**src/rtl/alu_seq.sv**
```systemverilog
// alu_seq: multi-cycle WIDTH-bit ALU with start/done handshake, registered result and C/V/H/Z/N flags.
// Define ALU_SEQ_DECIMAL_EN to build the nibble-serial BCD SUM/SUB path (DEC state); otherwise i_decimal is ignored.
module alu_seq #(
  parameter int WIDTH = 8
) (
  input  logic             i_clk,
  input  logic             i_reset_n,
  input  logic             i_start,
  input  logic [2:0]       i_op,
  input  logic [WIDTH-1:0] i_a,
  input  logic [WIDTH-1:0] i_b,
  input  logic             i_carry,
  input  logic             i_decimal,
  output logic             o_busy,
  output logic             o_done,
  output logic [WIDTH-1:0] o_result,
  output logic             o_carry,
  output logic             o_overflow,
  output logic             o_half_carry,
  output logic             o_zero,
  output logic             o_negative
);

  localparam logic [2:0] OP_SUM = 3'b000;
  localparam logic [2:0] OP_SUB = 3'b001;
  localparam logic [2:0] OP_AND = 3'b010;
  localparam logic [2:0] OP_EOR = 3'b011;
  localparam logic [2:0] OP_OR  = 3'b100;
  localparam logic [2:0] OP_SRS = 3'b101;
  localparam logic [2:0] OP_SLS = 3'b110;

  typedef enum logic [1:0] {
    IDLE = 2'd0,
`ifdef ALU_SEQ_DECIMAL_EN
    DEC  = 2'd1,
`endif
    DONE = 2'd2
  } state_t;

  state_t           state_q;
  logic             busy_q, done_q;
  logic [WIDTH-1:0] result_q;
  logic             carry_q, ovf_q, half_q, zero_q, neg_q;

  // Single-cycle binary datapath, evaluated directly on the live operands
  logic [WIDTH-1:0] b_eff;
  logic [WIDTH:0]   add_full;
  logic [3:0]       low_sum_unused;
  logic             add_h, add_v;
  logic [WIDTH-1:0] bin_r;
  logic             bin_c, bin_v, bin_h;

  always_comb begin
    b_eff    = (i_op == OP_SUB) ? ~i_b : i_b;
    add_full = {1'b0, i_a} + {1'b0, b_eff} + (WIDTH+1)'(i_carry);
    {add_h, low_sum_unused} = {1'b0, i_a[3:0]} + {1'b0, b_eff[3:0]} + 5'(i_carry);
    add_v    = (i_a[WIDTH-1] == b_eff[WIDTH-1]) & (add_full[WIDTH-1] != i_a[WIDTH-1]);
    bin_r    = '0;
    bin_c    = 1'b0;
    bin_v    = 1'b0;
    bin_h    = 1'b0;
    case (i_op)
      OP_SUM, OP_SUB: begin
        bin_r = add_full[WIDTH-1:0];
        bin_c = add_full[WIDTH];
        bin_v = add_v;
        bin_h = add_h;
      end
      OP_AND: bin_r = i_a & i_b;
      OP_EOR: bin_r = i_a ^ i_b;
      OP_OR:  bin_r = i_a | i_b;
      OP_SRS: begin
        bin_r = {i_carry, i_a[WIDTH-1:1]};
        bin_c = i_a[0];
      end
      OP_SLS: begin
        bin_r = {i_a[WIDTH-2:0], i_carry};
        bin_c = i_a[WIDTH-1];
      end
      default: ;
    endcase
  end

`ifdef ALU_SEQ_DECIMAL_EN
  localparam int NIBS = WIDTH / 4;
  localparam int NW   = (NIBS > 1) ? $clog2(NIBS) : 1;
  localparam logic [NW-1:0] LAST_NIB = NW'(NIBS - 1);

  // One BCD digit step; returns {carry_out, digit}. Non-BCD digits simply wrap mod 16.
  function automatic logic [4:0] bcd_nib(input logic [3:0] a, input logic [3:0] b,
                                         input logic cin, input logic sub);
    logic [5:0] s;
    logic       cout;
    if (sub) begin
      s = {2'b00, a} - {2'b00, b} - 6'(~cin);
      cout = ~s[5];
      if (s[5]) s = s + 6'd10;
    end else begin
      s = {2'b00, a} + {2'b00, b} + 6'(cin);
      cout = (s > 6'd9);
      if (cout) s = s + 6'd6;
    end
    return {cout, s[3:0]};
  endfunction

  logic             dec_req;
  logic [NW-1:0]    nib_q;
  logic [WIDTH-1:0] a_q, b_q, dres_q, dres_d;
  logic             dc_q, sub_q, dh_q, dv_q;
  logic [4:0]       nib_out;

  assign dec_req = i_decimal & ((i_op == OP_SUM) | (i_op == OP_SUB));

  always_comb begin
    nib_out = bcd_nib(4'(a_q >> {nib_q, 2'b00}), 4'(b_q >> {nib_q, 2'b00}), dc_q, sub_q);
    dres_d  = dres_q | (WIDTH'(nib_out[3:0]) << {nib_q, 2'b00});
  end

  // Operand latches and digit carry chain; pure datapath, no reset needed
  always_ff @(posedge i_clk) begin
    if (state_q == IDLE && i_start) begin
      a_q    <= i_a;
      b_q    <= i_b;
      dc_q   <= i_carry;
      sub_q  <= (i_op == OP_SUB);
      dv_q   <= bin_v;
      dres_q <= '0;
    end else if (state_q == DEC) begin
      dc_q   <= nib_out[4];
      dres_q <= dres_d;
      if (nib_q == '0) dh_q <= nib_out[4];
    end
  end
`else
  logic decimal_unused;
  assign decimal_unused = i_decimal;
`endif

  always_ff @(posedge i_clk or negedge i_reset_n) begin
    if (!i_reset_n) begin
      state_q  <= IDLE;
      busy_q   <= 1'b0;
      done_q   <= 1'b0;
      result_q <= '0;
      carry_q  <= 1'b0;
      ovf_q    <= 1'b0;
      half_q   <= 1'b0;
      zero_q   <= 1'b0;
      neg_q    <= 1'b0;
`ifdef ALU_SEQ_DECIMAL_EN
      nib_q    <= '0;
`endif
    end else begin
      done_q <= 1'b0;
      case (state_q)
        IDLE: begin
          if (i_start) begin
            busy_q <= 1'b1;
`ifdef ALU_SEQ_DECIMAL_EN
            if (dec_req) begin
              state_q <= DEC;
              nib_q   <= '0;
            end else
`endif
            begin
              state_q  <= DONE;
              done_q   <= 1'b1;
              result_q <= bin_r;
              carry_q  <= bin_c;
              ovf_q    <= bin_v;
              half_q   <= bin_h;
              zero_q   <= (bin_r == '0);
              neg_q    <= bin_r[WIDTH-1];
            end
          end
        end
`ifdef ALU_SEQ_DECIMAL_EN
        DEC: begin
          nib_q <= nib_q + NW'(1);
          if (nib_q == LAST_NIB) begin
            state_q  <= DONE;
            done_q   <= 1'b1;
            nib_q    <= '0;
            result_q <= dres_d;
            carry_q  <= nib_out[4];
            ovf_q    <= dv_q;
            half_q   <= (nib_q == '0) ? nib_out[4] : dh_q;
            zero_q   <= (dres_d == '0);
            neg_q    <= dres_d[WIDTH-1];
          end
        end
`endif
        DONE: begin
          state_q <= IDLE;
          busy_q  <= 1'b0;
        end
        default: begin
          state_q <= IDLE;
          busy_q  <= 1'b0;
        end
      endcase
    end
  end

  assign o_busy       = busy_q;
  assign o_done       = done_q;
  assign o_result     = result_q;
  assign o_carry      = carry_q;
  assign o_overflow   = ovf_q;
  assign o_half_carry = half_q;
  assign o_zero       = zero_q;
  assign o_negative   = neg_q;

endmodule

```
**config.mk**
```make
export PLATFORM = ihp-sg13g2
export DESIGN_NAME = alu_seq
export DESIGN_NICKNAME = d
export VERILOG_FILES = /design/src/rtl/alu_seq.sv
export SDC_FILE = /design/constraint.sdc
export NUM_CORES = 1
export LEC_CHECK = 0
export BUFFER_PORTS_ARGS = -buffer_cell sg13g2_buf_2
export CAP_MARGIN = 25
export CORE_ASPECT_RATIO = 0.8
export CORE_MARGIN = 25
export CORE_UTILIZATION = 54
export CTS_CLUSTER_DIAMETER = 200
export DETAILED_ROUTE_END_ITERATION = 16
export GPL_TIMING_DRIVEN = 0
export HOLD_SLACK_MARGIN = 0.08
export PLACE_DENSITY = 0.79
export SYNTH_ARGS = -nofsm -noshare
export SYNTH_HDL_FRONTEND = slang
export SYNTH_SLANG_ARGS = --single-unit
```
**constraint.sdc**
```tcl
create_clock -name i_clk -period 1.8 [get_ports i_clk]
set_clock_uncertainty 0.05 [all_clocks]
set_input_delay 0.18 -clock i_clk [delete_from_list [all_inputs] [get_ports i_clk]]
set_output_delay 0.18 -clock i_clk [all_outputs]
set_load 0.01 [all_outputs]
```
==> results of run 1 <==
[kinds of logic (layout without fill, tap and decap cells)]
family / Yosys count / count (layout) / synth area share [%]
muxes: 8 / 8 / 3.63
and+or+nand+nor: 148 / 148 / 33.0
DFF: 14 / 14 / 17.2
AOI/OAI and AO/OA: 112 / 112 / 29.4
buffers and inverters: 53 / 156 / 9.53
xor gates and xnor gates: 20 / 20 / 7.26
[path summary, 6_finish.rpt]
check | to | slack [ns] | depth (start not counted)
min in group asynchronous | o_half_carry | 0.34 | 2
max | o_zero | -0.11 | 14
min | o_result[4] | 0.24 | 2
min reg2reg | o_result[4] | 0.24 | 2
max reg2reg | o_zero | 0.42 | 7
max in group asynchronous | o_result[3] | 1.09 | 3
[routing by layer]
metal | vias to the layer above | global-route usage [%]
Metal5 | - | 0
Metal3 | 251 | 12.7
Metal1 | 1491 | -
Metal4 | 14 | 0.476
Metal2 | 1406 | 20.7
[through the flow]
step | cells | total power [mW] | hold WS [ns]
2_1_floorplan | 355 | 0.767 | 0.227
3_3_place_gp | 382 | 0.883 | 0.224
3_5_place_dp | 412 | 0.911 | 0.228
4_1_cts | 431 | 1.06 | 0.231
5_1_grt | 458 | 1.17 | 0.262
6_report | 458 | 1.11 | 0.237
[worst max-delay path, cell delays in order]
cell      delay, ns
buf_16         0.06
or2_1          0.13
buf_8          0.09
o21ai_1        0.11
buf_2          0.12
a21o_1         0.13
buf_2          0.10
a21oi_2        0.08
a221oi_1       0.20
buf_2          0.15
a22oi_1        0.10
or3_1          0.20
mux2_1         0.16
a21o_1         0.11
[repair_timing]
action | CTS | global route
endpoints found under the setup margin | 7 | 7
resized for setup | 26 | 16
hold buffers | 0 | 0
setup buffers | 17 | 28
pin swaps | 10 | 20
[power groups by stage]
stage	registers, mW	logic (mW)	clock network (mW)
detailed placement	0.492	0.419	0
CTS	0.487	0.451	0.125
global placement	0.491	0.392	0
finish	0.486	0.503	0.122
global route	0.490	0.546	0.135
floorplan	0.499	0.267	0
[cells in the final DEF, fill, tap and decap left out, types with 6 or more instances in the layout]
cell and instances:
nor2b_1 6, a21oi_1 24, xor2_1 7, buf_8 7
nand4_1 12, a221oi_1 14, xnor2_1 13, dfrbpq_1 14
nand2b_1 13, nand2_1 26, nand3_1 14, mux2_1 8
buf_4 9, nor3_1 12, buf_2 38, a21o_1 12
or2_1 8, inv_1 18, buf_1 79, a22oi_1 18
nor2_1 31, o21ai_1 39
[layout make-up]
type	count	area [um^2]
plain buffers	30	337
clock buffers	3	43.5
fillers	350	1770
inverters	21	120
multi-input cells	288	2980
flip-flops and latches	14	686
repair buffers	102	924
[sequential cells by signal, summed over array words and instances, names as in the netlist]
signal / cells
o_zero: 1
o_overflow: 1
o_carry: 1
state_q: 1
o_half_carry: 1
o_done: 1
o_result: 8
==> flow_summary_export.csv, run 1 <==
group,metric,value,unit
status,violations,"negative setup slack",
critical_path,r2r-start,"state_q[1]",
hold_path,min_from,"o_result[4]",
die,dieHeight,127,um
route,route.metal4.wl,1160,um
sta,fin_crit_sh,106,%
route,wire_per_inst,26.1,um
synth,netlist_instances,355,
sta,tightestPinTransition,0.351,ns
route,viasPerCell,6.90,
synth,synth.largest_area_cell,"dfrbpq_1",
pwr,switchingPower,0.352,mW
critical_path,critPathLaunch,"i_op[2]",
pwr,combPwrFrac,45.3,%
global_route,grt_antenna_before_repair,0,
sta,slew_viol_final,0,
route,metal3_length,5070,um
synth,ys_top_cells_by_count,"o21ai_1, nor2_1, a21oi_1, buf_1, nand2_1",
pwr,leakage,139,nW
die,core_area,0.00686,mm^2
pwr,cell_internal_pwr,0.760,mW
clocking,cts_tree,"done",
place,gp_congestion,0.481,
clocking,clk_latency,0.17,ns
route,drt-initial-drc-count,345,
synth,syn-cell-area,0.00400,mm^2
sta,finalSetupViolations,5,
final_layout,syn2layout_area_growth,27.3,%
die,die_area,0.0186,mm^2
clocking,numCtsBuffers,3,
final_layout,num_antenna_cells,0,
critical_path,critPathMaxFanout,4,
route,drc,0,
clocking,clkSinkCount,14,
status,status,"finished with violations",
pwr,power_density,218,mW/mm^2
critical_path,end_kind,"register",
die,die_w,146,um
final_layout,fin_nets,484,
critical_path,cp.arrival,1.92,ns
die,num_rows,19,
hold_path,hp-class,"reg2reg",
die,n_tap_cell,0,
synth,ys_seq_area_share,17.2,%
pwr,ir_drop,1940,uV
sta,fmax,524,MHz
route,wl,11900,um
place,dpl.hpwl,8750,um
job,maxCapViolCount,0,
die,initial_utilization,58.3,%
sta,rsz0062_at_grt,"true",
global_route,grt_pass1_vias,2861,
place,numPortBuffers,27,
clocking,root_buffer,"buf_4",
sta,setup_tns,-0.359,ns
synth,synth-seq-cells,14,
pwr,p_clk_share,11.0,%
global_route,overflow,0,
final_layout,postLayoutCellArea,0.00509,mm^2
sta,slew_headroom,86.0,%
synth,yosysTopAreaCellShare,17.2,%
pwr,p_seq_share,43.7,%
global_route,track_usage,8.19,%
route,ant_nets,0,
route,via_count,3162,
synth,yosysWarnings,1,
route,wirelength_metal2,5630,um
global_route,grt_pass1_wl,18200,um
critical_path,critPathKind,"in2reg",
sta,drv_fanout,0,
sta,fin_ws,-0.109,ns
place,post_dp_cell_area,0.00448,mm^2
final_layout,layout-drive-gt1-share,15.3,%
critical_path,cp.required,1.81,ns
pwr,swShare,31.6,%
synth,synth_flop_cell,"dfrbpq_1",
clocking,clkTransAtPathRegs,0.05,ns
clocking,cts_buffer_depth,2,
final_layout,final_util,74.2,%
synth,post-synth-top-count-cell,"o21ai_1",
place,place_ws,-0.601,ns
sta,period_minus_slack,1.91,ns
die,num_io_pins,39,
route,highest_layer,"Metal5",
synth,synth_cell_types,30,
sta,hold_viol,0,
critical_path,start_kind,"input pin",
synth,syn-num-nets,379,
clocking,htreeDepth,1,
route,first_pass_iters,5,
synth,synthTopCellsByArea,"dfrbpq_1, o21ai_1, a21oi_1",
global_route,grt_start_max_net_pins,9,
synth,syn_avg_cell_area,11.3,um^2
Power figures use the tool's default switching activity.
==> run 2: changes to the inputs <==
--- a/config.mk
+++ b/config.mk
@@ -6,5 +6,5 @@
 export NUM_CORES = 1
 export LEC_CHECK = 0
-export BUFFER_PORTS_ARGS = -buffer_cell sg13g2_buf_2
+export BUFFER_PORTS_ARGS = -buffer_cell sg13g2_buf_4
 export CAP_MARGIN = 25
 export CORE_ASPECT_RATIO = 0.8
--- a/constraint.sdc
+++ b/constraint.sdc
@@ -3,3 +3,3 @@
 set_input_delay 0.18 -clock i_clk [delete_from_list [all_inputs] [get_ports i_clk]]
 set_output_delay 0.18 -clock i_clk [all_outputs]
-set_load 0.01 [all_outputs]
+set_load 0.05 [all_outputs]
==> flow_summary_export.csv, run 2 (synthesized netlist as in run 1, its figures left out) <==
group,metric,value,unit
status,status,"finished with violations",
status,violations,"negative setup slack",
critical_path,crit_slowest_cell,"o21ai_1",
sta,tightestPinTransition,0.342,ns
final_layout,final_common_cell,"buf_1",
critical_path,max_stage_delay,0.17,ns
pwr,power_density,231,mW/mm^2
critical_path,critPathKind,"in2reg",
global_route,track_usage,8.26,%
critical_path,cp.required,1.81,ns
sta,period_minus_slack,1.95,ns
die,core_area,0.00686,mm^2
clocking,htreeDepth,1,
route,highest_layer,"Metal5",
place,numPortBuffers,27,
sta,slew_viol_final,0,
final_layout,layout-drive-gt1-share,16.7,%
sta,drv_fanout,0,
final_layout,fin_nets,486,
critical_path,critPathMaxFanout,7,
route,via_count,3142,
clocking,clk_latency,0.17,ns
sta,fmax,512,MHz
die,num_io_pins,39,
clocking,cts_hold_buf,0,
sta,finalSetupViolations,6,
pwr,ir_drop,3450,uV
route,route.metal4.wl,1240,um
sta,fin_crit_sh,108,%
route,drc,0,
critical_path,path_cells,"buf_2 -> inv_1 -> o21ai_1 -> buf_1 -> a21o_1 -> buf_8 -> a221oi_1 -> buf_2 -> a21o_1 -> a221oi_1 -> buf_2 -> nand4_1 -> nor4_2 -> a21o_1",
final_layout,num_antenna_cells,0,
global_route,grt_antenna_before_repair,0,
clocking,clkSinkCount,14,
final_layout,largest_reg_flops,8,
critical_path,worst-path-buf-inv,6,
die,die_area,0.0186,mm^2
place,place_ws,-0.601,ns
final_layout,fin_cells,460,
clocking,root_buffer,"buf_4",
final_layout,postLayoutCellArea,0.00523,mm^2
critical_path,critPathTopFamily,"compound AO/OA/AOI/OAI gates",
job,maxCapViolCount,0,
sta,rsz0062_at_grt,"true",
pwr,leakage,137,nW
final_layout,multi_input_area,0.00300,mm^2
route,viasPerCell,6.83,
critical_path,cp.arrival,1.96,ns
place,post_dp_cell_area,0.00463,mm^2
route,wire_per_inst,26.1,um
place,dpl.hpwl,8660,um
final_layout,fillers,322,
route,wirelength_metal2,5490,um
final_layout,syn2layout_area_growth,30.8,%
hold_path,hp-class,"reg2reg",
global_route,overflow,0,
pwr,power,1.21,mW
route,first_pass_iters,5,
critical_path,start_kind,"input pin",
clocking,clkTransAtPathRegs,0.05,ns
sta,hold_viol,0,
clocking,cts_buffer_depth,2,
global_route,grt_pass1_wl,18200,um
route,wl,12000,um
sta,slew_headroom,86.4,%
critical_path,end_kind,"register",
route,ant_nets,0,
place,gp_congestion,0.481,
die,dieHeight,127,um
place,dpl.cell_count,412,
die,n_tap_cell,0,
die,die_w,146,um
global_route,grt_pass1_vias,2863,
final_layout,seq_area,686,um^2
final_layout,final_cell_mix,"buf_1, o21ai_1, buf_4",
clocking,numCtsBuffers,3,
global_route,grt_start_max_net_pins,9,
clocking,cts_tree,"done",
route,metal3_length,5210,um
sta,fin_ws,-0.152,ns
die,num_rows,19,
final_layout,final_util,76.2,%
die,initial_utilization,58.3,%
route,drt-initial-drc-count,386,
==> run 2: per-stage QoR <==
step	setup TNS (ns)	hold WS, ns
finish	-0.372	0.240
detailed placement	-3.09	0.230
global placement	-1.77	0.227
global route	-0.869	0.261
floorplan	-0.157	0.227
CTS	-0.0202	0.235
==> run 2: worst paths after layout <==
kind                             startpoint          end  slack (ns)  cells past startpoint
worst max-delay path                i_op[0]       o_zero       -0.15                     14
worst min-delay path            o_result[2]  o_result[2]        0.24                      2
worst max register to register   state_q[1]       o_zero        0.44                      7
worst min register to register  o_result[2]  o_result[2]        0.24                      2
max in group asynchronous         i_reset_n  o_result[4]        1.07                      3
min in group asynchronous         i_reset_n       o_zero        0.35                      2
==> run 2: repair_timing <==
action                     in CTS  in global routing
setup endpoints to repair       7                  7
resized for setup              28                 17
setup buffers                  25                 24
pin swaps                      14                 28
==> run 2: worst register-to-register path, stage by stage, from the launching register on <==
cell and delay (ns):
dfrbpq_1 0.19, nand2b_1 0.18, inv_1 0.21, nand4_1 0.12
inv_1 0.07, nand4_1 0.15, nor4_2 0.14, a21o_1 0.13
==> run 2: report_power, final <==
group	switching, mW	total [mW]	internal [mW]
logic	0.349	0.601	0.251
registers	0.0154	0.488	0.473
clock network	0.0598	0.121	0.0615
==> run 2: final cells by class <==
class / count / area share (%)
multi-input combinational: 288 / 57.5
timing repair buffer: 104 / 20.1
sequential: 14 / 13.1
buffer: 30 / 6.18
inverter: 21 / 2.29
clock buffer: 3 / 0.833
==> run 2: routing by layer <==
layer	up-vias	GRT usage [%]
Metal4	11	0.300
Metal3	244	13.1
Metal1	1490	-
Metal5	-	0
Metal2	1397	20.7
==> run 3: changes to the inputs <==
Settings changed: CORE_UTILIZATION 54 to 45, PLACE_DENSITY 0.79 to 0.67.
==> flow_summary_export.csv, run 3 (synthesized netlist as in run 1, its figures left out) <==
group,metric,value,unit
place,gp_congestion,0.499,
pwr,ir_drop,3070,uV
sta,fin_crit_sh,102,%
sta,drv_fanout,0,
critical_path,critPathMaxFanout,7,
sta,whs,0.235,ns
route,via_count,2978,
die,die_area,0.0209,mm^2
route,first_pass_iters,4,
final_layout,final_cell_mix,"buf_1, o21ai_1, buf_4",
pwr,swShare,35.0,%
clocking,cts_buffer_depth,2,
critical_path,end_kind,"register",
sta,fin_ws,-0.0286,ns
critical_path,path_cells,"buf_2 -> nor2b_1 -> a221oi_1 -> a21o_1 -> buf_8 -> buf_1 -> a221oi_1 -> o21ai_1 -> buf_2 -> buf_1 -> nand4_1 -> nand4_1 -> nor4_2 -> a21o_1",
pwr,p_seq_share,40.9,%
sta,finalSetupViolations,1,
pwr,leakage,219,nW
clocking,clkTransAtPathRegs,0.05,ns
die,initial_utilization,48.1,%
final_layout,largest_reg_flops,8,
sta,setup_tns,-0.0286,ns
final_layout,layout-drive-gt1-share,15.9,%
critical_path,max_stage_delay,0.21,ns
global_route,grt_antenna_before_repair,0,
die,core_area,0.00831,mm^2
status,status,"finished with violations",
status,violations,"negative setup slack",
global_route,grt_start_max_net_pins,9,
route,wire_per_inst,26.4,um
sta,fmax,547,MHz
die,dieHeight,134,um
critical_path,start_kind,"input pin",
die,num_io_pins,39,
clocking,numCtsBuffers,3,
clocking,cts_tree,"done",
final_layout,fin_nets,472,
clocking,htreeDepth,1,
die,num_rows,21,
sta,slew_headroom,85.3,%
route,drc,0,
final_layout,num_antenna_cells,0,
sta,period_minus_slack,1.83,ns
pwr,combPwrFrac,48.8,%
pwr,power_density,234,mW/mm^2
critical_path,cp.required,1.81,ns
sta,tightestPinTransition,0.369,ns
global_route,overflow,0,
final_layout,final_common_cell,"buf_1",
clocking,clk_latency,0.17,ns
sta,rsz0062_at_grt,"true",
pwr,switchingPower,0.419,mW
die,die_w,155,um
final_layout,syn2layout_area_growth,27.9,%
hold_path,hp-class,"in2reg",
route,ant_nets,0,
pwr,p_clk_share,10.4,%
pwr,cell_internal_pwr,0.777,mW
global_route,grt_pass1_wl,18400,um
clocking,root_buffer,"buf_4",
global_route,track_usage,7.49,%
place,dpl.hpwl,9170,um
critical_path,crit_slowest_cell,"nor2b_1",
place,place_ws,-0.688,ns
route,wl,11800,um
pwr,power,1.20,mW
route,viasPerCell,6.68,
place,numPortBuffers,27,
final_layout,fillers,514,
route,drt-initial-drc-count,264,
sta,hold_viol,0,
critical_path,critPathKind,"in2reg",
sta,slew_viol_final,0,
global_route,grt_pass1_vias,2823,
job,maxCapViolCount,0,
die,n_tap_cell,0,
critical_path,cp.arrival,1.84,ns
clocking,clkSinkCount,14,
final_layout,final_util,61.5,%
run 3: changes by cell type in the layout (fill, tap and decap cells not counted), sizes merged:
| cell | previous run | this run |
|---|---|---|
| buf | 137 | 123 |
run 3: per-stage QoR:
stage,std cells,instance area (um^2)
2_1_floorplan,355,4020
3_3_place_gp,382,4410
3_5_place_dp,412,4630
4_1_cts,436,5010
5_1_grt,446,5110
6_report,446,5110
run 3: path summary, 6_finish.rpt:
| kind | start | end | slack (ns) | depth (start not counted) |
|---|---|---|---|---|
| min | i_a[7] | o_carry | 0.23 | 3 |
| max reg2reg | state_q[1] | o_zero | 0.42 | 7 |
| min reg2reg | o_result[4] | o_result[4] | 0.24 | 2 |
| min in group asynchronous | i_reset_n | o_half_carry | 0.35 | 2 |
| max | i_op[0] | o_zero | -0.03 | 14 |
| max in group asynchronous | i_reset_n | o_done | 1.08 | 3 |
run 3: power groups by stage:
stage	clock [mW]	sequential (mW)	combinational (mW)
floorplan	0	0.564	0.273
global placement	0	0.493	0.497
detailed placement	0	0.494	0.520
CTS	0.127	0.489	0.559
global route	0.139	0.492	0.629
finish	0.124	0.489	0.583
run 3: worst max-delay path: cells and delay by family:
kind / cells / cell delay (ns)
AO/OA/AOI/OAI: 5 / 0.62
AND/OR/NAND/NOR: 4 / 0.59
buffers and inverters: 5 / 0.46
run 3: per-layer routing:
layer / GRT usage [%] / vias to the layer above / wire, um
Metal1: - / 1466 / -
Metal4: 0.133 / 2 / 799
Metal3: 12.4 / 151 / 5400
Metal5: 0 / - / 23
Metal2: 18.0 / 1359 / 5530
run 3: cell type report:
type                    instances  area, um^2  share of cell area, %
inverters                      21         120                   2.34
repair buffers                 89         947                   18.5
multi-input cells             288        2990                   58.5
clock buffers                   3        43.5                  0.852
flip-flops and latches         14         686                   13.4
plain buffers                  31         325                   6.35
run 3: repair_timing:
item,4_1_cts,5_1_grt
pin swaps,15,20
hold buffers,0,0
resized for setup,24,20
endpoints found under the setup margin,7,7
setup buffers,21,12
